The PDK used here is ASAP7 with modified .lib files: the timing, capacitance and power values were changed, while the .lef, .gds and wire RC files are unchanged. All results below are for the modified .lib, and differ from what the original PDK gives.

**config.mk**
```make
export PLATFORM = asap7
export DESIGN_NAME = nios2_oci_dct_packer
export DESIGN_NICKNAME = d
export VERILOG_FILES = /design/src/rtl/nios2_oci_dct_packer.sv
export SDC_FILE = /design/constraint.sdc
export NUM_CORES = 1
export LEC_CHECK = 0
export BUFFER_PORTS_ARGS = -buffer_cell BUFx4_ASAP7_75t_R
export CORE_MARGIN = 2
export CORE_UTILIZATION = 54
export CORNER = TC
export CTS_CLUSTER_SIZE = 20
export DETAILED_ROUTE_END_ITERATION = 8
export HOLD_SLACK_MARGIN = 6.0
export PLACE_DENSITY = 0.81
export SLEW_MARGIN = 20
export SYNTH_ARGS = -nofsm -noshare
export SYNTH_HDL_FRONTEND = slang
export SYNTH_SLANG_ARGS = --single-unit
export TC_NLDM_LIB_FILES = /design/modified/asap7sc7p5t_AO_RVT_TT_nldm_211120.lib /design/modified/asap7sc7p5t_INVBUF_RVT_TT_nldm_220122.lib /design/modified/asap7sc7p5t_OA_RVT_TT_nldm_211120.lib /design/modified/asap7sc7p5t_SIMPLE_RVT_TT_nldm_211120.lib /design/modified/asap7sc7p5t_SEQ_RVT_TT_nldm_220123.lib
export TNS_END_PERCENT = 100
```
**constraint.sdc**
```tcl
# times in ps, capacitances in fF
create_clock -name clk -period 285 [get_ports clk]
set_input_delay 42.75 -clock clk [delete_from_list [all_inputs] [get_ports clk]]
set_output_delay 42.75 -clock clk [all_outputs]
set_load 0.5 [all_outputs]
```
**src/rtl/nios2_oci_dct_packer.sv**
```systemverilog
// nios2_oci_dct_packer: packs 2-bit trace atoms into a 30-bit buffer and hands packets to the trace FIFO
// Optional cycle timestamp on packets: define NIOS2_OCI_DCT_TIMESTAMP_EN.
module nios2_oci_dct_packer #(
    parameter int ATOM_W    = 2,
    parameter int NUM_ATOMS = 15,
    parameter int DROP_W    = 8
) (
    input  logic                        clk,
    input  logic                        reset,
    input  logic                        trace_enable,
    input  logic                        atom_valid,
    input  logic [ATOM_W-1:0]           atom_data,
    output logic                        atom_ready,
    input  logic                        flush,
    output logic [ATOM_W*NUM_ATOMS-1:0] dct_buffer,
    output logic [3:0]                  dct_count,
    output logic                        pkt_valid,
    input  logic                        pkt_ready,
    output logic [ATOM_W*NUM_ATOMS-1:0] pkt_data,
    output logic [3:0]                  pkt_count,
    output logic [15:0]                 pkt_timestamp,
    output logic                        overflow,
    input  logic                        overflow_clr,
    output logic [DROP_W-1:0]           drop_count
);
    localparam int BUF_W = ATOM_W * NUM_ATOMS;

    typedef enum logic [1:0] {DISABLED, FILL, DRAIN} state_t;

    state_t      state;
    logic        flush_pending;
    logic        out_free;
    logic        transfer;
    logic        accept;
    logic        drop;
    logic [3:0]  slot;
    logic [3:0]  next_count;
    logic [15:0] first_ts;

    // Handshake and accept/drop decisions; an atom arriving on a transfer cycle lands in slot 0
    always_comb begin
        out_free   = !pkt_valid || pkt_ready;
        transfer   = out_free && (dct_count == 4'(NUM_ATOMS) ||
                     ((flush_pending || state == DRAIN) && dct_count != 4'd0));
        atom_ready = state == FILL && (dct_count < 4'(NUM_ATOMS) || transfer);
        accept     = atom_valid && atom_ready;
        drop       = atom_valid && !atom_ready && state != DISABLED;
        slot       = transfer ? 4'd0 : dct_count;
        next_count = slot + {3'd0, accept};
    end

    // Accumulator: LSB-first packing, cleared when its contents move to the packet register
    always_ff @(posedge clk) begin
        if (reset) begin
            dct_buffer <= '0;
            dct_count  <= '0;
        end else begin
            dct_buffer <= (transfer ? '0 : dct_buffer) |
                          (accept ? BUF_W'(atom_data) << (ATOM_W * slot) : '0);
            dct_count  <= next_count;
        end
    end

    // Packet register: loads on transfer, holds until the FIFO takes it
    always_ff @(posedge clk) begin
        if (reset) begin
            pkt_valid     <= 1'b0;
            pkt_data      <= '0;
            pkt_count     <= '0;
            pkt_timestamp <= '0;
        end else if (transfer) begin
            pkt_valid     <= 1'b1;
            pkt_data      <= dct_buffer;
            pkt_count     <= dct_count;
            pkt_timestamp <= first_ts;
        end else if (pkt_ready) begin
            pkt_valid     <= 1'b0;
        end
    end

    // Pending flush survives until it produces a packet, or is dropped when there is nothing to send
    always_ff @(posedge clk) begin
        if (reset)
            flush_pending <= 1'b0;
        else
            flush_pending <= transfer ? 1'b0 : flush ? 1'b1 :
                             dct_count == 4'd0 ? 1'b0 : flush_pending;
    end

    // Sticky overflow and saturating drop counter; clear wins over a same-cycle drop
    always_ff @(posedge clk) begin
        if (reset || overflow_clr) begin
            overflow   <= 1'b0;
            drop_count <= '0;
        end else if (drop) begin
            overflow   <= 1'b1;
            drop_count <= &drop_count ? drop_count : drop_count + 1'b1;
        end
    end

    // Capture sequencing: drain leftover atoms as a final packet when tracing stops
    always_ff @(posedge clk) begin
        if (reset)
            state <= DISABLED;
        else
            case (state)
                DISABLED: if (trace_enable) state <= FILL;
                FILL:     if (!trace_enable) state <= next_count != 4'd0 ? DRAIN : DISABLED;
                DRAIN:    if (trace_enable) state <= FILL;
                          else if (transfer) state <= DISABLED;
                default:  state <= DISABLED;
            endcase
    end

`ifdef NIOS2_OCI_DCT_TIMESTAMP_EN
    logic [15:0] cycle_ctr;

    // Free-running cycle counter; stamp latched when a packet's first atom lands
    always_ff @(posedge clk) begin
        if (reset) begin
            cycle_ctr <= '0;
            first_ts  <= '0;
        end else begin
            cycle_ctr <= cycle_ctr + 16'd1;
            if (accept && slot == 4'd0) first_ts <= cycle_ctr;
        end
    end
`else
    assign first_ts = '0;
`endif

endmodule
```
**asap7_excerpts/config.mk**
```make
# From asap7/config.mk (excerpt)
# A value set with ?= is a default, which the design's own settings replace.
export DONT_USE_CELLS          = *x1p*_ASAP7* *xp*_ASAP7*
export DONT_USE_CELLS          += SDF* ICG*
export IO_PLACER_H             ?= M4
export IO_PLACER_V             ?= M5
export PLACE_DENSITY ?= 0.60
export MIN_ROUTING_LAYER       ?= M2
export MIN_CLK_ROUTING_LAYER   ?= M4
export MAX_ROUTING_LAYER       ?= M7
```
**asap7_excerpts/tech.lef**
```lef
# From asap7/lef/asap7_tech_1x_201209.lef (excerpt)
LAYER M1
  TYPE ROUTING ;
  DIRECTION VERTICAL ;
  PITCH 0.036 ;
  WIDTH 0.018 ;
END M1
LAYER M2
  TYPE ROUTING ;
  DIRECTION HORIZONTAL ;
  WIDTH 0.018 ;
  PITCH 0.045 0.036 ;
END M2
LAYER M3
  TYPE ROUTING ;
  DIRECTION VERTICAL ;
  PITCH 0.036 ;
  WIDTH 0.018 ;
END M3
LAYER M4
  TYPE ROUTING ;
  DIRECTION HORIZONTAL ;
  PITCH 0.048 ;
  WIDTH 0.024 ;
END M4
LAYER M5
  TYPE ROUTING ;
  DIRECTION VERTICAL ;
  PITCH 0.048 ;
  WIDTH 0.024 ;
END M5
LAYER M6
  TYPE ROUTING ;
  DIRECTION HORIZONTAL ;
  PITCH 0.064 ;
  WIDTH 0.032 ;
END M6
LAYER M7
  TYPE ROUTING ;
  DIRECTION VERTICAL ;
  PITCH 0.064 ;
  WIDTH 0.032 ;
  TYPE ROUTING ;
  DIRECTION VERTICAL ;
END M7
# From asap7/lef/asap7sc7p5t_28_R_1x_220121a.lef (excerpt)
SITE asap7sc7p5t
  CLASS CORE ;
  SIZE 0.054 BY 0.270 ;
END asap7sc7p5t
```
**asap7_excerpts/setRC.tcl**
```tcl
# From asap7/setRC.tcl (excerpt)
# kohm/um and fF/um, for estimates until the routed wires are extracted.
set_layer_rc -layer M2 -resistance 4.62311E-02 -capacitance 1.84542E-01
set_layer_rc -layer M3 -resistance 3.63251E-02 -capacitance 1.53955E-01
set_layer_rc -layer M4 -resistance 2.03083E-02 -capacitance 1.89434E-01
set_layer_rc -layer M5 -resistance 1.93005E-02 -capacitance 1.71593E-01
set_layer_rc -layer M6 -resistance 1.18619E-02 -capacitance 1.76146E-01
set_layer_rc -layer M7 -resistance 1.25311E-02 -capacitance 1.47030E-01
set_wire_rc -signal -resistance 3.23151E-02 -capacitance 1.73323E-01
set_wire_rc -clock -resistance 5.13971E-02 -capacitance 1.44549E-01
```
**asap7_excerpts/modified/cells.lib**
```liberty
/* modified .lib: these are not the original PDK's values */
/* An excerpt, not the whole library; the values are the modified ones that the flow read. It holds,
   for a selection of cell families, the type with the most instances after synthesis (run 1). It
   also covers part of the worst setup path after layout (run 1). Delay tables are given for some
   arcs of that path, cut to the rows and columns near its slews and loads. Of an arc's conditions,
   only those that set its delay on the path are kept. The other tables are samples, cut to their
   first index points. All files have the units and conditions of the first. Everything else is left
   out. */
/* /design/modified/asap7sc7p5t_AO_RVT_TT_nldm_211120.lib (modified) */
library (asap7sc7p5t_AO_RVT_TT_nldm_211120) {
  delay_model : table_lookup;
  capacitive_load_unit (1,ff);
  leakage_power_unit : "1pW";
  time_unit : "1ps";
  voltage_unit : "1V";
  input_threshold_pct_fall : 50;
  input_threshold_pct_rise : 50;
  nom_voltage : 0.7;
  output_threshold_pct_fall : 50;
  output_threshold_pct_rise : 50;
  slew_lower_threshold_pct_fall : 10;
  slew_lower_threshold_pct_rise : 10;
  slew_upper_threshold_pct_fall : 90;
  slew_upper_threshold_pct_rise : 90;
  lu_table_template (delay_template_7x7_x1) {
    variable_1 : input_net_transition;
    variable_2 : total_output_net_capacitance;
  }
  cell (AO32x1_ASAP7_75t_R) {
    area : 0.11664;
    leakage_power () {
      value : 172.475;
    }
    pin (Y) {
      direction : output;
      function : "(A1 * A2 * A3) + (B1 * B2)";
      max_capacitance : 46.08;
      timing () {
        related_pin : "B1";
        timing_sense : positive_unate;
        timing_type : combinational;
        when : "(A1 * A2 * !A3 * B2)";
        cell_rise (delay_template_7x7_x1) {
          index_1 ("20, 40, 80");
          index_2 ("0.72, 1.44");
          values ( \
            "33.8161, 38.6417", \
            "40.6846, 45.6061", \
            "50.1187, 55.2138" \
          );
        }
      }
    }
    pin (A1) {
      direction : input;
      capacitance : 0.391871;
      rise_capacitance : 0.388839;
      fall_capacitance : 0.391871;
    }
    pin (A2) {
      direction : input;
      capacitance : 0.32516;
      rise_capacitance : 0.32516;
      fall_capacitance : 0.322282;
    }
    pin (A3) {
      direction : input;
      capacitance : 0.362955;
      rise_capacitance : 0.362955;
      fall_capacitance : 0.35962;
    }
    pin (B1) {
      direction : input;
      capacitance : 0.34558;
      rise_capacitance : 0.34558;
      fall_capacitance : 0.345569;
    }
    pin (B2) {
      direction : input;
      capacitance : 0.312884;
      rise_capacitance : 0.312884;
      fall_capacitance : 0.30847;
    }
  }
}
/* /design/modified/asap7sc7p5t_INVBUF_RVT_TT_nldm_220122.lib (modified) */
library (asap7sc7p5t_INVBUF_RVT_TT_nldm_211120) {
  lu_table_template (delay_template_7x7_x1) {
    variable_1 : input_net_transition;
    variable_2 : total_output_net_capacitance;
  }
  power_lut_template (power_template_7x7_x1) {
    variable_1 : input_transition_time;
    variable_2 : total_output_net_capacitance;
  }
  cell (BUFx2_ASAP7_75t_R) {
    area : 0.0729;
    leakage_power () {
      value : 274.216;
    }
    pin (Y) {
      direction : output;
      function : "A";
      max_capacitance : 92.16;
      timing () {
        related_pin : "A";
        timing_sense : positive_unate;
        timing_type : combinational;
        cell_rise (delay_template_7x7_x1) {
          index_1 ("5, 10");
          index_2 ("1.44, 2.88, 5.76");
          values ( \
            "10.969, 13.1166, 16.9866", \
            "12.1204, 14.2229, 18.1638" \
          );
        }
      }
      internal_power () {
        related_pin : "A";
        rise_power (power_template_7x7_x1) {
          index_1 ("5, 10, 20");
          index_2 ("1.44, 2.88");
          values ( \
            "0.145986, 0.152967", \
            "0.142924, 0.149326", \
            "0.136551, 0.140638" \
          );
        }
      }
    }
    pin (A) {
      direction : input;
      capacitance : 0.395366;
      rise_capacitance : 0.395366;
      fall_capacitance : 0.39533;
    }
  }
  cell (INVx1_ASAP7_75t_R) {
    area : 0.04374;
    leakage_power () {
      value : 61.9021;
    }
    pin (Y) {
      direction : output;
      function : "!A";
      max_capacitance : 46.08;
      timing () {
        related_pin : "A";
        timing_sense : negative_unate;
        timing_type : combinational;
        cell_rise (delay_template_7x7_x1) {
          index_1 ("20, 40, 80");
          index_2 ("1.44, 2.88");
          values ( \
            "17.7116, 24.5509", \
            "24.0104, 32.7539", \
            "32.623, 44.9392" \
          );
        }
      }
    }
    pin (A) {
      direction : input;
      capacitance : 0.51454;
      rise_capacitance : 0.51454;
      fall_capacitance : 0.514307;
    }
  }
}
/* /design/modified/asap7sc7p5t_OA_RVT_TT_nldm_211120.lib (modified) */
library (asap7sc7p5t_OA_RVT_TT_nldm_211120) {
  lu_table_template (delay_template_7x7_x1) {
    variable_1 : input_net_transition;
    variable_2 : total_output_net_capacitance;
  }
  power_lut_template (power_template_7x7_x1) {
    variable_1 : input_transition_time;
    variable_2 : total_output_net_capacitance;
  }
  cell (OA211x2_ASAP7_75t_R) {
    area : 0.11664;
    leakage_power () {
      value : 179.044;
    }
    pin (Y) {
      direction : output;
      function : "(A1 * B * C) + (A2 * B * C)";
      max_capacitance : 92.16;
      timing () {
        related_pin : "C";
        timing_sense : positive_unate;
        timing_type : combinational;
        when : "(A1 * !A2 * B)";
        cell_rise (delay_template_7x7_x1) {
          index_1 ("20, 40");
          index_2 ("1.44, 2.88, 5.76");
          values ( \
            "31.3647, 35.675, 42.868", \
            "34.7362, 39.0628, 46.295" \
          );
        }
      }
      internal_power () {
        related_pin : "C";
        when : "(!A1 * A2 * B)";
        rise_power (power_template_7x7_x1) {
          index_1 ("5, 10, 20");
          index_2 ("1.44, 2.88, 5.76");
          values ( \
            "0.193398, 0.199751, 0.207867", \
            "0.191372, 0.197868, 0.206542", \
            "0.18993, 0.195927, 0.20408" \
          );
        }
      }
    }
    pin (A1) {
      direction : input;
      capacitance : 0.492973;
      rise_capacitance : 0.487954;
      fall_capacitance : 0.492973;
    }
    pin (A2) {
      direction : input;
      capacitance : 0.522077;
      rise_capacitance : 0.521818;
      fall_capacitance : 0.522077;
    }
    pin (B) {
      direction : input;
      capacitance : 0.39775;
      rise_capacitance : 0.39775;
      fall_capacitance : 0.391424;
    }
    pin (C) {
      direction : input;
      capacitance : 0.408499;
      rise_capacitance : 0.408499;
      fall_capacitance : 0.399815;
    }
  }
}
/* /design/modified/asap7sc7p5t_SIMPLE_RVT_TT_nldm_211120.lib (modified) */
library (asap7sc7p5t_SIMPLE_RVT_TT_nldm_211120) {
  lu_table_template (delay_template_7x7_x1) {
    variable_1 : input_net_transition;
    variable_2 : total_output_net_capacitance;
  }
  cell (AND2x2_ASAP7_75t_R) {
    area : 0.08748;
    leakage_power () {
      value : 184.237;
    }
    pin (Y) {
      direction : output;
      function : "(A * B)";
      max_capacitance : 92.16;
    }
    pin (A) {
      direction : input;
      capacitance : 0.478493;
      rise_capacitance : 0.478493;
      fall_capacitance : 0.465402;
    }
    pin (B) {
      direction : input;
      capacitance : 0.521059;
      rise_capacitance : 0.520765;
      fall_capacitance : 0.521059;
    }
  }
  cell (AND4x1_ASAP7_75t_R) {
    area : 0.10206;
    pin (Y) {
      direction : output;
      function : "(A * B * C * D)";
      max_capacitance : 46.08;
      timing () {
        related_pin : "C";
        timing_sense : positive_unate;
        timing_type : combinational;
        cell_rise (delay_template_7x7_x1) {
          index_1 ("20, 40, 80");
          index_2 ("1.44, 2.88");
          values ( \
            "44.427, 53.0055", \
            "48.5856, 57.208", \
            "55.0019, 63.8491" \
          );
        }
      }
    }
    pin (A) {
      direction : input;
      capacitance : 0.588674;
      rise_capacitance : 0.587528;
      fall_capacitance : 0.588674;
    }
    pin (B) {
      direction : input;
      capacitance : 0.546996;
      rise_capacitance : 0.546996;
      fall_capacitance : 0.535757;
    }
    pin (C) {
      direction : input;
      capacitance : 0.543811;
      rise_capacitance : 0.543811;
      fall_capacitance : 0.530729;
    }
    pin (D) {
      direction : input;
      capacitance : 0.562101;
      rise_capacitance : 0.562101;
      fall_capacitance : 0.549254;
    }
  }
  cell (NAND2x1_ASAP7_75t_R) {
    area : 0.08748;
    leakage_power () {
      value : 181.559;
    }
    pin (Y) {
      direction : output;
      function : "(!A) + (!B)";
      max_capacitance : 46.08;
      timing () {
        related_pin : "A";
        timing_sense : negative_unate;
        timing_type : combinational;
        cell_rise (delay_template_7x7_x1) {
          index_1 ("5, 10, 20");
          index_2 ("0.72, 1.44");
          values ( \
            "9.75447, 12.5408", \
            "11.3669, 14.2448", \
            "14.8057, 17.6292" \
          );
        }
      }
    }
    pin (A) {
      direction : input;
      capacitance : 0.881263;
      rise_capacitance : 0.881263;
      fall_capacitance : 0.849034;
    }
    pin (B) {
      direction : input;
      capacitance : 0.881395;
      rise_capacitance : 0.88007;
      fall_capacitance : 0.881395;
    }
  }
  cell (NOR2x1_ASAP7_75t_R) {
    area : 0.08748;
    leakage_power () {
      value : 84.5247;
    }
    pin (Y) {
      direction : output;
      function : "(!A * !B)";
      max_capacitance : 46.08;
      timing () {
        related_pin : "A";
        timing_sense : negative_unate;
        timing_type : combinational;
        cell_rise (delay_template_7x7_x1) {
          index_1 ("5, 10, 20");
          index_2 ("0.72, 1.44, 2.88");
          values ( \
            "7.69181, 10.017, 14.5977", \
            "8.93795, 11.2815, 15.886", \
            "10.9165, 13.5242, 18.1535" \
          );
        }
      }
    }
    pin (A) {
      direction : input;
      capacitance : 0.921251;
      rise_capacitance : 0.886644;
      fall_capacitance : 0.921251;
    }
    pin (B) {
      direction : input;
      capacitance : 0.935806;
      rise_capacitance : 0.935806;
      fall_capacitance : 0.933533;
    }
  }
  cell (OR3x1_ASAP7_75t_R) {
    area : 0.08748;
    leakage_power () {
      value : 162.998;
    }
    pin (Y) {
      direction : output;
      function : "(A) + (B) + (C)";
      max_capacitance : 46.08;
      timing () {
        related_pin : "A";
        timing_sense : positive_unate;
        timing_type : combinational;
        cell_rise (delay_template_7x7_x1) {
          index_1 ("5, 10, 20");
          index_2 ("0.72, 1.44, 2.88");
          values ( \
            "9.84548, 12.1101, 16.4137", \
            "11.0855, 13.3458, 17.6563", \
            "13.213, 15.4788, 19.794" \
          );
        }
      }
    }
    pin (A) {
      direction : input;
      capacitance : 0.485037;
      rise_capacitance : 0.485037;
      fall_capacitance : 0.483318;
    }
    pin (B) {
      direction : input;
      capacitance : 0.453511;
      rise_capacitance : 0.444229;
      fall_capacitance : 0.453511;
    }
    pin (C) {
      direction : input;
      capacitance : 0.453745;
      rise_capacitance : 0.443598;
      fall_capacitance : 0.453745;
    }
  }
  cell (TIELOx1_ASAP7_75t_R) {
    area : 0.04374;
    leakage_power () {
      value : 3.36085;
    }
    pin (L) {
      direction : output;
      function : "0";
    }
  }
  cell (XNOR2x2_ASAP7_75t_R) {
    area : 0.16038;
    leakage_power () {
      value : 335.883;
    }
    pin (Y) {
      direction : output;
      function : "(A * B) + (!A * !B)";
      max_capacitance : 92.16;
      timing () {
        related_pin : "A";
        timing_sense : positive_unate;
        timing_type : combinational;
        when : "B";
        cell_rise (delay_template_7x7_x1) {
          index_1 ("5, 10, 20");
          index_2 ("1.44, 2.88, 5.76");
          values ( \
            "27.2598, 31.8603, 39.7608", \
            "28.6971, 33.297, 41.199", \
            "31.4956, 36.0803, 43.9529" \
          );
        }
      }
    }
    pin (A) {
      direction : input;
      capacitance : 0.729491;
      rise_capacitance : 0.726295;
      fall_capacitance : 0.729491;
    }
    pin (B) {
      direction : input;
      capacitance : 0.705261;
      rise_capacitance : 0.705261;
      fall_capacitance : 0.626827;
    }
  }
}
/* /design/modified/asap7sc7p5t_SEQ_RVT_TT_nldm_220123.lib (modified) */
library (asap7sc7p5t_SEQ_RVT_TT_nldm_220123) {
  lu_table_template (delay_template_7x7) {
    variable_1 : input_net_transition;
    variable_2 : total_output_net_capacitance;
  }
  power_lut_template (passive_power_template_7x1) {
    variable_1 : input_transition_time;
  }
  cell (DFFHQNx1_ASAP7_75t_R) {
    area : 0.2916;
    leakage_power () {
      value : 287.171;
    }
    pin (QN) {
      direction : output;
      function : "IQN";
      max_capacitance : 46.08;
      timing () {
        related_pin : "CLK";
        timing_sense : non_unate;
        timing_type : rising_edge;
        cell_fall (delay_template_7x7) {
          index_1 ("10, 20, 40");
          index_2 ("1.44, 2.88, 5.76");
          values ( \
            "41.3695, 47.9396, 57.7567", \
            "43.9551, 50.5239, 60.3434", \
            "48.4024, 54.9699, 64.7911" \
          );
        }
      }
    }
    pin (CLK) {
      direction : input;
      capacitance : 0.450999;
      rise_capacitance : 0.450744;
      fall_capacitance : 0.450999;
      internal_power () {
        when : "(!D * !QN)";
        fall_power (passive_power_template_7x1) {
          index_1 ("5, 10, 20");
          values ( \
            "0.516453, 0.513365, 0.508055" \
          );
        }
      }
    }
    pin (D) {
      direction : input;
      capacitance : 0.530881;
      rise_capacitance : 0.530881;
      fall_capacitance : 0.527921;
    }
    ff (IQN,IQNN) {
      clocked_on : "CLK";
      next_state : "!D";
    }
  }
}
```
The following results are with the modified .lib, not the original.
# After elaboration in Yosys (flattened, before gate mapping)
# Index checks and enable logic that the tools add are counted.
[op_classes] add_sub_neg=2 n_lt_le_gt_ge=1 eq_ne=6 shift=1 n_mux=13 n_bitwise=2 n_reduce_logical=24
[ops] op="$mux 30" n=2
[ops] op="$or 30x30->30" n=1
[ops] op="$shl 2x5->30" n=1
[ops] op="$mux 2" n=5
[ops] op="$add 8x1->8 const B" n=1
[ops] op="$reduce_and 8->1" n=1
[ops] op="$reduce_bool 4->1" n=2
[ops] op="$logic_and 1x1->1" n=6
[ops] op="$pmux 2 s3" n=1
[ops] op="$reduce_bool 2->1" n=3
[ops] op="$logic_or 1x1->1" n=5
[ops] op="$add 4x1->4" n=1
[ops] op="$eq 4x4->1 const B" n=1
[ops] op="$logic_not 4->1" n=1
[ops] op="$lt 4x4->1 const B" n=1
[ops] op="$mux 1" n=4
[ops] op="$mux 4" n=1
[ops] op="$ne 2x2->1 const B" n=2
[ops] op="$ne 3x3->1 const B" n=1
[ops] op="$reduce_and 3->1" n=1
[ops] op="$eq 2x1->1 const B" n=1
[ops] op="$eq 2x2->1 const B" n=1
[ops] op="$logic_not 1->1" n=2
[ops] op="$logic_not 2->1" n=1
[ops] op="other kinds (3)" n=3
[totals] ff_bits=81 out_inout_bits=95 word_cells=58

# Longest topological paths before layout
# Gate-level depths: netlist (run 1).
[logic_depth] depth_word=13 depth_mapped=8 ltp_nobuf=5

# Least setup slack after synthesis (run 1)
# Ideal clock, no wire load.
[synth_timing] kind="in2reg" startpoint="in reset" endpoint="reg dct_buffer[0]" setup_time_ps=8.1 arrival_time_ps=242.5 slack_ps=34.4 cell_stages=7 path_cell_list="BUFx2 > INVx1 > AND2x2 > AND5x1 > AND2x2 > AO221x1 > BUFx2"
[synth_lines] item="start, declared" line="9" text="input logic reset,"
[synth_lines] item="end signal, assigned" line="58" text="dct_buffer <= (transfer ? '0 : dct_buffer) |"
[synth_lines] item="end, declared" line="15" text="output logic [ATOM_W*NUM_ATOMS-1:0] dct_buffer,"

# Final worst setup path (run 1)
[layout_timing] startpoint="reg state[0]" endpoint="reg dct_buffer[17]"
[layout_between] elab_chain_len=10 word_cells_on_any_way=14 cone_classes="eq/ne: 2; shift: 1; mux: 3; bitwise: 1; reduce/logical: 7"
[layout_lines] item="start, declared" line="30" text="state_t state;"
[layout_lines] item="start signal, assigned" line="108" text="FILL: if (!trace_enable) state <= next_count != 4'd0 ? DRAIN : DISABLED;"
[layout_lines] item="branches (longest 9 deep; another with $shl 2x5->30)"
[layout_lines] item="$or 30x30->30 *" line="58"
# Mark *: on every way between the ends.
# A chain may end at the register's enable or synchronous reset.

# The excerpt's cells in the synthesized netlist (run 1)
[synth_cell_usage] cell_type="INVx1" n=83 area_um2=3.630
[synth_cell_usage] cell_type="DFFHQNx1" n=81 area_um2=23.620
[synth_cell_usage] cell_type="BUFx2" n=59 area_um2=4.301
[synth_cell_usage] cell_type="OA211x2" n=42 area_um2=4.899
[synth_cell_usage] cell_type="OR3x1" n=42 area_um2=3.674
[synth_cell_usage] cell_type="AO32x1" n=28 area_um2=3.266
[synth_cell_usage] cell_type="AND2x2" n=11 area_um2=0.962
[synth_cell_usage] cell_type="NOR2x1" n=9 area_um2=0.787
[synth_cell_usage] cell_type="NAND2x1" n=5 area_um2=0.437
[synth_cell_usage] cell_type="AND4x1" n=4 area_um2=0.408
[synth_cell_usage] cell_type="XNOR2x2" n=1 area_um2=0.160
[synth_cell_usage] cell_type="TIELOx1" n=1 area_um2=0.044
[synth_cell_usage] cell_type="other types (20)" n=69 area_um2=7.480
[synth_cell_usage] cell_type="total" n=435 area_um2=53.669

# Worst setup path after layout (run 1), arc by arc
# Extracted parasitics: loads include the wires, and delays are computed at the effective capacitance, not at the whole load.
[layout_launch] kind="reg2reg" launch_clk_at_ps=38.4
[layout_path_arcs] cell_type="DFFHQNx1" arc="CLK to QN" edge_in_out="rise to fall" input_wire_delay_ps=0.0 input_transition_ps=26.1 output_load_fF=2.32 cell_delay_ps=49.3 t_out_ps=87.7
[layout_path_arcs] cell_type="INVx1" arc="A to Y" edge_in_out="fall to rise" input_wire_delay_ps=0.1 input_transition_ps=25.1 output_load_fF=2.80 cell_delay_ps=26.1 t_out_ps=113.9
[layout_path_arcs] cell_type="OA211x2" arc="C to Y" edge_in_out="rise to rise" input_wire_delay_ps=0.2 input_transition_ps=35.0 output_load_fF=5.55 cell_delay_ps=44.7 t_out_ps=158.9
[layout_path_arcs] cell_type="AND2x2" arc="A to Y" edge_in_out="rise to rise" input_wire_delay_ps=0.2 input_transition_ps=34.1 output_load_fF=4.93 cell_delay_ps=41.5 t_out_ps=200.6
[layout_path_arcs] cell_type="AND4x1" arc="C to Y" edge_in_out="rise to rise" input_wire_delay_ps=1.0 input_transition_ps=34.4 output_load_fF=2.80 cell_delay_ps=55.4 t_out_ps=257.0
[layout_path_arcs] cell_type="AO32x1" arc="B1 to Y" edge_in_out="rise to rise" input_wire_delay_ps=0.4 input_transition_ps=40.7 output_load_fF=0.66 cell_delay_ps=40.4 t_out_ps=297.8
[layout_capture] arrival_time_ps=297.9 t_required_ps=313.1 slack_ps=15.2

The following results are with the modified .lib, not the original.
==> results by stage, run 1 <==
Critical path:
- The worst setup path is launched from a register.
- Of all nets on the critical path, the largest fanout is 8.
- The worst setup path is captured at a register.
- The reg-to-reg setup timing slack is roughly 15 ps.
- The worst endpoint data arrival time is 298 ps.
- For the worst setup path, the data required time is between 300 and 400 ps.
- The most critical setup path has its startpoint at state[0].
- For this run, the slowest stage of the critical path takes ~55 ps.
- The critical-path cell with the highest stage delay is AND4x1_ASAP7_75t_R.
- The reg-to-reg critical path startpoint is state[0].
- Walking the worst path, the cells encountered are INVx1 -> OA211x2 -> AND2x2 -> AND4x1 -> AO32x1.
- The critical path class is reg -> reg.

Routing:
- The final layout contains routed wiring with a total length of about 1200 um.
- After detailed routing, the average wire length per cell comes to between 2 and 2.5 um.
- The routed via count is 3907.
- The via density per instance is around 7.0.
- The number of violations reported at the end of detailed-routing iteration 0 is between 100 and 150.
- The post-detailed-route count of antenna-violating nets is 0.
- For this run, design rule violations remaining after detail routing come to 0.
- The number of detailed-routing iterations run before antenna repair is 4.

Die:
- The total die area is 195 um2.
- The row count is 36.
- The initial utilization of the core area, before any placement, comes to 55.9%.
- In this run the count of I/O pins placed on the die edge is 104.
- The core region is 96.1 um2.
- The height of the chip is 14.0 um.
- The die is 14.0 um wide.

Final layout:
- The share of final-layout standard cells stronger than drive strength 1 is 37.7%.
- After the last flow step, the layout net total stands at 490.
- The post-layout utilization of the core is 64.7%.
- The final-layout fill cell count is 520.
- The synthesis-to-layout area growth is 15.8%.
- The number of antenna diodes is 0.

CTS:
- The master cell of the clock root buffer is BUFx2_ASAP7_75t_R.
- The number of buffers added to fix hold violations after cts is 0.
- Buffers added to address setup during post-CTS repair amount to 0.
- The number of clock buffers added by TritonCTS is 9.
- Clock-pin slew was measured on the worst setup and hold paths at 27 ps.
- The CTS tree is built.
- The clock sink count is between 80 and 90.
- The number of instances resized during post-cts repair is 0.
- The clock passes through at most 2 buffers.
- For the worst-skew pair, the clock arrives at the later sink with an insertion delay of 39 ps.
- The number of levels the H-tree was split into is 3.

Timing:
- Dividing the final minimum period by the clock period gives 94.7%.
- The total count of max-transition violations in the final report is 0.
- Setup repair after global routing left no endpoint under its margin.
- For this run, the top clock speed supported by timing is 3710 MHz.
- The actual slew at the worst max-slew pin is 75.8 ps.
- After routing, the total negative slack on setup checks comes to 0 ps.
- The clock skew after layout is 3.70 ps.
- In this run the tightest slew margin relative to its limit is 76.3%.
- The count of endpoints failing setup in the final report is 0.
- The post-layout minimum cycle time is between 200 and 300 ps.
- The count of final hold-check violations is 0.

Pwr:
- The largest vdd supply drop is between 4 and 5 mV.
- For this design the static power due to leakage is approximately 0.11 uW.
- The final total power is around 550 uW.
- The power density over cell area is 8860 nW/um2.

Place:
- The HPWL reported at the end of detailed placement is 898 um.
- The placer congestion estimate is 0.559.
- The number of port buffers is slightly below 90.

Job:
- Max-cap violations in this run came to 0.

Global routing:
- The via count of the first global-routing pass is roughly 3600.
- In the global route stage, overall resource usage came out at 7.18%.
- The first global-routing pass estimated 1840 um of wire.
- The pin count of the biggest net entering global routing is 52.
- Global routing finished with a remaining overflow of 0.

Yosys:
- The top cell type by area accounts for 44.0% of the synthesized area.
- The average cell area after synthesis is 0.123 um2.
- Of all cell types, the one taking the most synthesized area is DFFHQNx1_ASAP7_75t_R.
- After synthesis, the netlist uses 32 different library cells.
- In this run the cell area of the synthesized design comes to between 50 and 60 um2.
- For this run, the number of Yosys warnings is 1.
- The gate count of the mapped netlist is 435.
- By area the synthesized netlist is led by DFFHQNx1_ASAP7_75t_R 44%, OA211x2_ASAP7_75t_R 9.1%, BUFx2_ASAP7_75t_R 8.0%, OR3x1_ASAP7_75t_R 6.8%, INVx1_ASAP7_75t_R 6.8%.
- The number of synthesized register bits is 81.
- The share of the Yosys chip area taken by registers is 44.0%.

Status:
- The flow ran to the end, and the final reports show no timing, DRC or antenna violations.

Min path:
- The beginning of the worst hold path is overflow_clr.
- The type of the worst min-delay path is in -> reg.
## metal layers
layer	vias up	routed length, um	GRT usage (%)
M1	1504	-	-
M2	2074	440	15.4
M3	258	562	14.2
M4	71	116	2.75
M5	0	52	2.52
M6	0	0	0
M7	-	0	0
## final timing paths
check / endpoint / cells past startpoint
worst max-delay path: dct_buffer[17] / 5
worst min-delay path: overflow / 2
worst max register to register: dct_buffer[17] / 5
worst min register to register: drop_count[5] / 1
## worst max-delay path: cells and delay by family (launching register included)
kind	cells	cell delay, ps
compound gates	2	85
simple gates	2	97
flops	1	49
buf+inv	1	26
## through the flow
stage / worst slack [ps] / std cells / hold WS (ps) / instance area, um2
global placement: 20.6 / 542 / 46.5 / 60.2
floorplan: 34.4 / 450 / 42.5 / 54.3
global route: 5.04 / 558 / 11.3 / 62.2
detailed placement: 16.1 / 542 / 47.6 / 60.2
finish: 15.2 / 558 / 13.6 / 62.2
CTS: 11.3 / 558 / 13.3 / 62.1
## report_power, final
group          internal [uW]  switching (uW)
logic                   24.7            22.8
clock network           69.3             124
registers                308            1.89
## placed cells by master (no fill, tap or decap), drive strengths merged
cell type	n
OR4	4
AO221	2
OAI22	1
OR3	43
OA33	1
AO32	28
AO21	3
OA211	42
NAND3	1
AND5	4
TIELO	16
AND3	9
AND2	12
OA21	6
AOI211	1
NOR3	4
AND4	4
NOR2	9
AOI21	1
OR2	4
INV	88
NAND2	5
OAI21	6
DFFHQN	81
CKINVDC	1
BUF	109
XNOR2	1
## area by class of cell
class / instances / area, um2 / share of cell area (%)
clock inverters: 6 / 0.889 / 1.43
repair buffers: 99 / 9.99 / 16.1
inverters: 83 / 3.63 / 5.84
clock buffers: 10 / 1.09 / 1.76
multi-input cells: 191 / 20.1 / 32.4
tie cells: 16 / 0.700 / 1.13
flip-flops and latches: 81 / 23.6 / 38.0
well taps: 72 / 2.10 / 3.38
## flip-flops by register name, indices dropped and copies added, names as in the netlist
name           flops
state              2
overflow           1
flush_pending      1
pkt_data          30
dct_count          4
pkt_count          4
pkt_valid          1
drop_count         8
dct_buffer        30
## synth_stat cells (all sizes together)
library cell  number
INV               83
DFFHQN            81
BUF               79
OR3               43
OA211             42
AO32              28
AND2              12
AND3               9
NOR2               9
OA21               6
OAI21              6
NAND2              5
AND4               4
AND5               4
NOR3               4
OR2                4
OR4                4
AO21               3
AO221              2
AOI211             1
AOI21              1
NAND3              1
OA33               1
OAI22              1
TIELO              1
XNOR2              1
## cell families (layout without fill, tap and decap cells)
family / Yosys count / after routing / synth area share (%)
buf+inv: 162 / 198 / 18.4
flops: 81 / 81 / 44.0
other cells: 1 / 16 / 0.0815
compound gates: 91 / 91 / 19.8
xor+xnor: 1 / 1 / 0.299
simple gates: 99 / 99 / 17.4
No activity file was read; power rests on OpenSTA's default activity.
==> run 2, diff against run 1 <==
Settings changed: PLACE_DENSITY 0.81 to 0.86.
The following results are with the modified .lib, not the original.
==> run 2 against run 1 <==
Critical path depth up 1. Sequential power about the same. Hold slack better by 0.41 ps. Sequential cell count unchanged. Register-to-register slack worse by 2 ps. Via count up 0.64%. Die area unchanged. Fmax down 0.92%. Global-route usage about the same.
==> results by stage, run 2 (synthesis gave the netlist of run 1 again) <==
Place:
- The HPWL reported at the end of detailed placement came to 904 um (+0.59%).
- The worst setup timing slack at the placement stage was 14.5 ps (-1.63 ps).
- The placed cell count is 541 (-0.18%).
- The placer congestion estimate was 0.574 (+2.8%).
- The number of port buffers is 87 (unchanged).

Pwr:
- The switching part of the total power is 26.4% (-0.61 points).
- The share of total power in sequential cells is 55.3% (-1.0 points).
- The largest vdd supply drop came to 3.14 mV (-22%).
- The internal power contribution was 413 uW (+2.7%).
- The net switching power figure is 148 uW (-0.50%).
- The final total power was 561 uW (+1.8%).
- The combinational share of power was 8.4% (-0.2 points).
- The static power due to leakage is 0.106 uW (about the same).
- The part of the power in the clock network is 36.4% (+1.3 points).
- The power density over cell area was 9000 nW/um2 (+1.6%).

Die:
- The I/O pin count was 104 (unchanged).
- The overall die width was 14.0 um (unchanged).
- The total die area was 195 um2 (unchanged).
- The core outline area came to 96.1 um2 (unchanged).
- The height of the chip is 14.0 um (unchanged).
- The initial cell density of the core came to 55.9% (unchanged).
- The row count is 36 (unchanged).

Critical path:
- The longest individual stage delay on the worst path is 54 ps (-2 ps).
- The worst endpoint data arrival time is 301 ps (+3 ps).
- The capture point of the critical path is dct_buffer[0].
- The data required time at the worst endpoint is 313 ps (about the same).
- The nature of the critical path endpoint is a register.
- The signal on the critical path passes through INVx1 -> OA21x2 -> OR3x1 -> AND3x2 -> BUFx3 -> AO221x1.
- The maximum net fanout on the critical path came to 23 (+15).
- The endpoint of the most critical register-to-register path is dct_buffer[0].
- The reg-to-reg setup timing slack is 13 ps (-2 ps).
- The critical-path cell with the highest stage delay is AND3x2_ASAP7_75t_R.
- The logic depth of the worst register-to-register path was 6 (+1).
- STA classifies the critical path startpoint as a register.
- The reg-to-reg critical path startpoint is state[0].
- The critical path starts at state[0].
- The critical path in this run is classified as reg -> reg.

Final layout:
- The number of antenna diodes is 0 (unchanged).
- The count of placed standard cells in the final layout, fillers left out is 557 (-0.18%).
- The area of the multi-input gates is 20.1 um2 (unchanged).
- The share of final-layout standard cells stronger than drive strength 1 is 37.5% (-0.13 points).
- The final-layout fill cell count is 486 (-6.5%).
- The largest registers in the layout are dct_buffer (30), pkt_data (30), drop_count (8).
- In the layout the commonest cells are 87 x BUFx4_ASAP7_75t_R, 83 x INVx1_ASAP7_75t_R, 81 x DFFHQNx1_ASAP7_75t_R, 42 x OR3x1_ASAP7_75t_R, 42 x OA211x2_ASAP7_75t_R.
- The number of nets in the layout is 489 (-0.20%).
- The most frequent standard cell in the layout excluding fill and tap cells is BUFx4_ASAP7_75t_R.
- The synthesis-to-layout area growth is 16.1%.
- The sequential standard cell area is 23.6 um2 (unchanged).

Global routing:
- The pin count of the biggest net entering global routing is 52 (unchanged).
- The total grt overflow is 0 (unchanged).
- The wire length of the first global-routing pass is 1830 um (-0.54%).
- The global routing usage summed across all routing layers is 7.21% (+0.031 points).
- The via count of the first global-routing pass is 3577 (-0.14%).

Timing:
- The tightest hold margin was 14.0 ps (+0.411 ps).
- The accumulated negative setup slack is 0 ps (unchanged).
- The total count of max-transition violations in the final report is 0 (unchanged).
- The highest clock rate is 3670 MHz (-0.92%).
- The clock skew after layout was 4.29 ps (+0.586 ps).
- The worst max-slew margin expressed relative to the limit is 77.2% (+0.87 points).
- The smallest setup slack after layout was 12.7 ps (-2.49 ps).
- The actual slew at the worst max-slew pin is 73.1 ps (-2.79 ps).
- Setup repair after global routing left no endpoint under its margin.
- The count of endpoints failing setup in the final report is 0 (unchanged).
- The post-layout minimum cycle time is 272 ps (+2.49 ps).
- The count of final hold-check violations is 0 (unchanged).
- The final cycle utilization of the critical path is 95.5% (+0.87 points).

Min path:
- The type of the worst min-delay path is in -> reg.

CTS:
- The clock transition at the registers of the reported paths is 28 ps (about the same).
- The buffer levels on the longest clock path is 2 (unchanged).
- The total clock buffers created by CTS is 9 (unchanged).
- The number of setup buffers added after CTS is 0 (unchanged).
- The clock sink count is 81 (unchanged).
- The number of levels the H-tree was split into is 3 (unchanged).
- The number of instances resized during post-cts repair is 0 (unchanged).
- The clock insertion delay at the later pin of the skew report is 40 ps (about the same).
- The master cell of the clock root buffer is BUFx2_ASAP7_75t_R.
- The CTS tree is built.
- The number of buffers added to fix hold violations after cts is 0 (unchanged).

Routing:
- The post-route DRC violation count was 0 (unchanged).
- The via density per instance is 7.06 (+0.82%).
- The final routed wire length divided by cell count is 2.12 um (+0.86%).
- The overall routed net length was 1180 um (+0.68%).
- The post-detailed-route count of antenna-violating nets is 0 (unchanged).
- The number of detailed-routing iterations run before antenna repair is 4 (unchanged).
- The routed via count came to 3932 (+0.64%).
- The number of violations reported at the end of detailed-routing iteration 0 came to 148 (+21%).

Status:
- The run finished with clean final reports.

Job:
- The reported max-cap violation count is 0 (unchanged).
-- run 2: changes by cell type in the layout (fill, tap and decap cells not counted), sizes merged --
cell	delta
CKINVDC	+1
INV	-2
-- run 2: power groups by stage --
| stage | sequential [uW] | combinational, uW | clock (uW) |
|---|---|---|---|
| after floorplan | 323 | 37.9 | 0 |
| after global placement | 323 | 46.2 | 0 |
| after detailed placement | 323 | 46.6 | 0 |
| after CTS | 310 | 46.8 | 204 |
| after global routing | 310 | 49.8 | 215 |
| final | 310 | 46.9 | 204 |
-- run 2: how the worst min path moves through the flow --
stage	startpoint	endpoint	slack [ps]	cells after the start
after floorplan	overflow_clr	overflow	43	1
after global placement	drop_count[5]	drop_count[5]	47	1
after detailed placement	drop_count[5]	drop_count[5]	49	1
after CTS	overflow_clr	overflow	14	2
after global routing	overflow_clr	overflow	11	2
final	overflow_clr	overflow	14	2
-- run 2: routing by layer --
layer / routed length (um) / global-route usage (%)
M2: 402 / 14.8
M3: 558 / 14.1
M4: 158 / 3.36
M5: 60 / 2.92
M6: 0 / 0
M7: 0 / 0
-- run 2: metrics by stage --
stage	util (%)	instance area, um2
6_report	64.9	62.3
5_1_grt	64.9	62.3
4_1_cts	64.8	62.3
3_5_place_dp	62.5	60.0
3_3_place_gp	62.5	60.0
2_1_floorplan	-	54.3
-- run 2: layout make-up --
type                       count  area share (%)
clock buffer                  11            2.08
clock inverter                 5            1.57
inverter                      83            5.83
multi-input combinational    191            32.3
sequential                    81            37.9
tap                           72            3.37
tie                           16            1.12
timing repair buffer          98            15.8
-- run 2: worst max-delay path: cells and delay by family, from the launching register on --
kind	cells	cell delay [ps]
buf+inv	2	50
compound gates	2	74
simple gates	2	83
flops	1	50
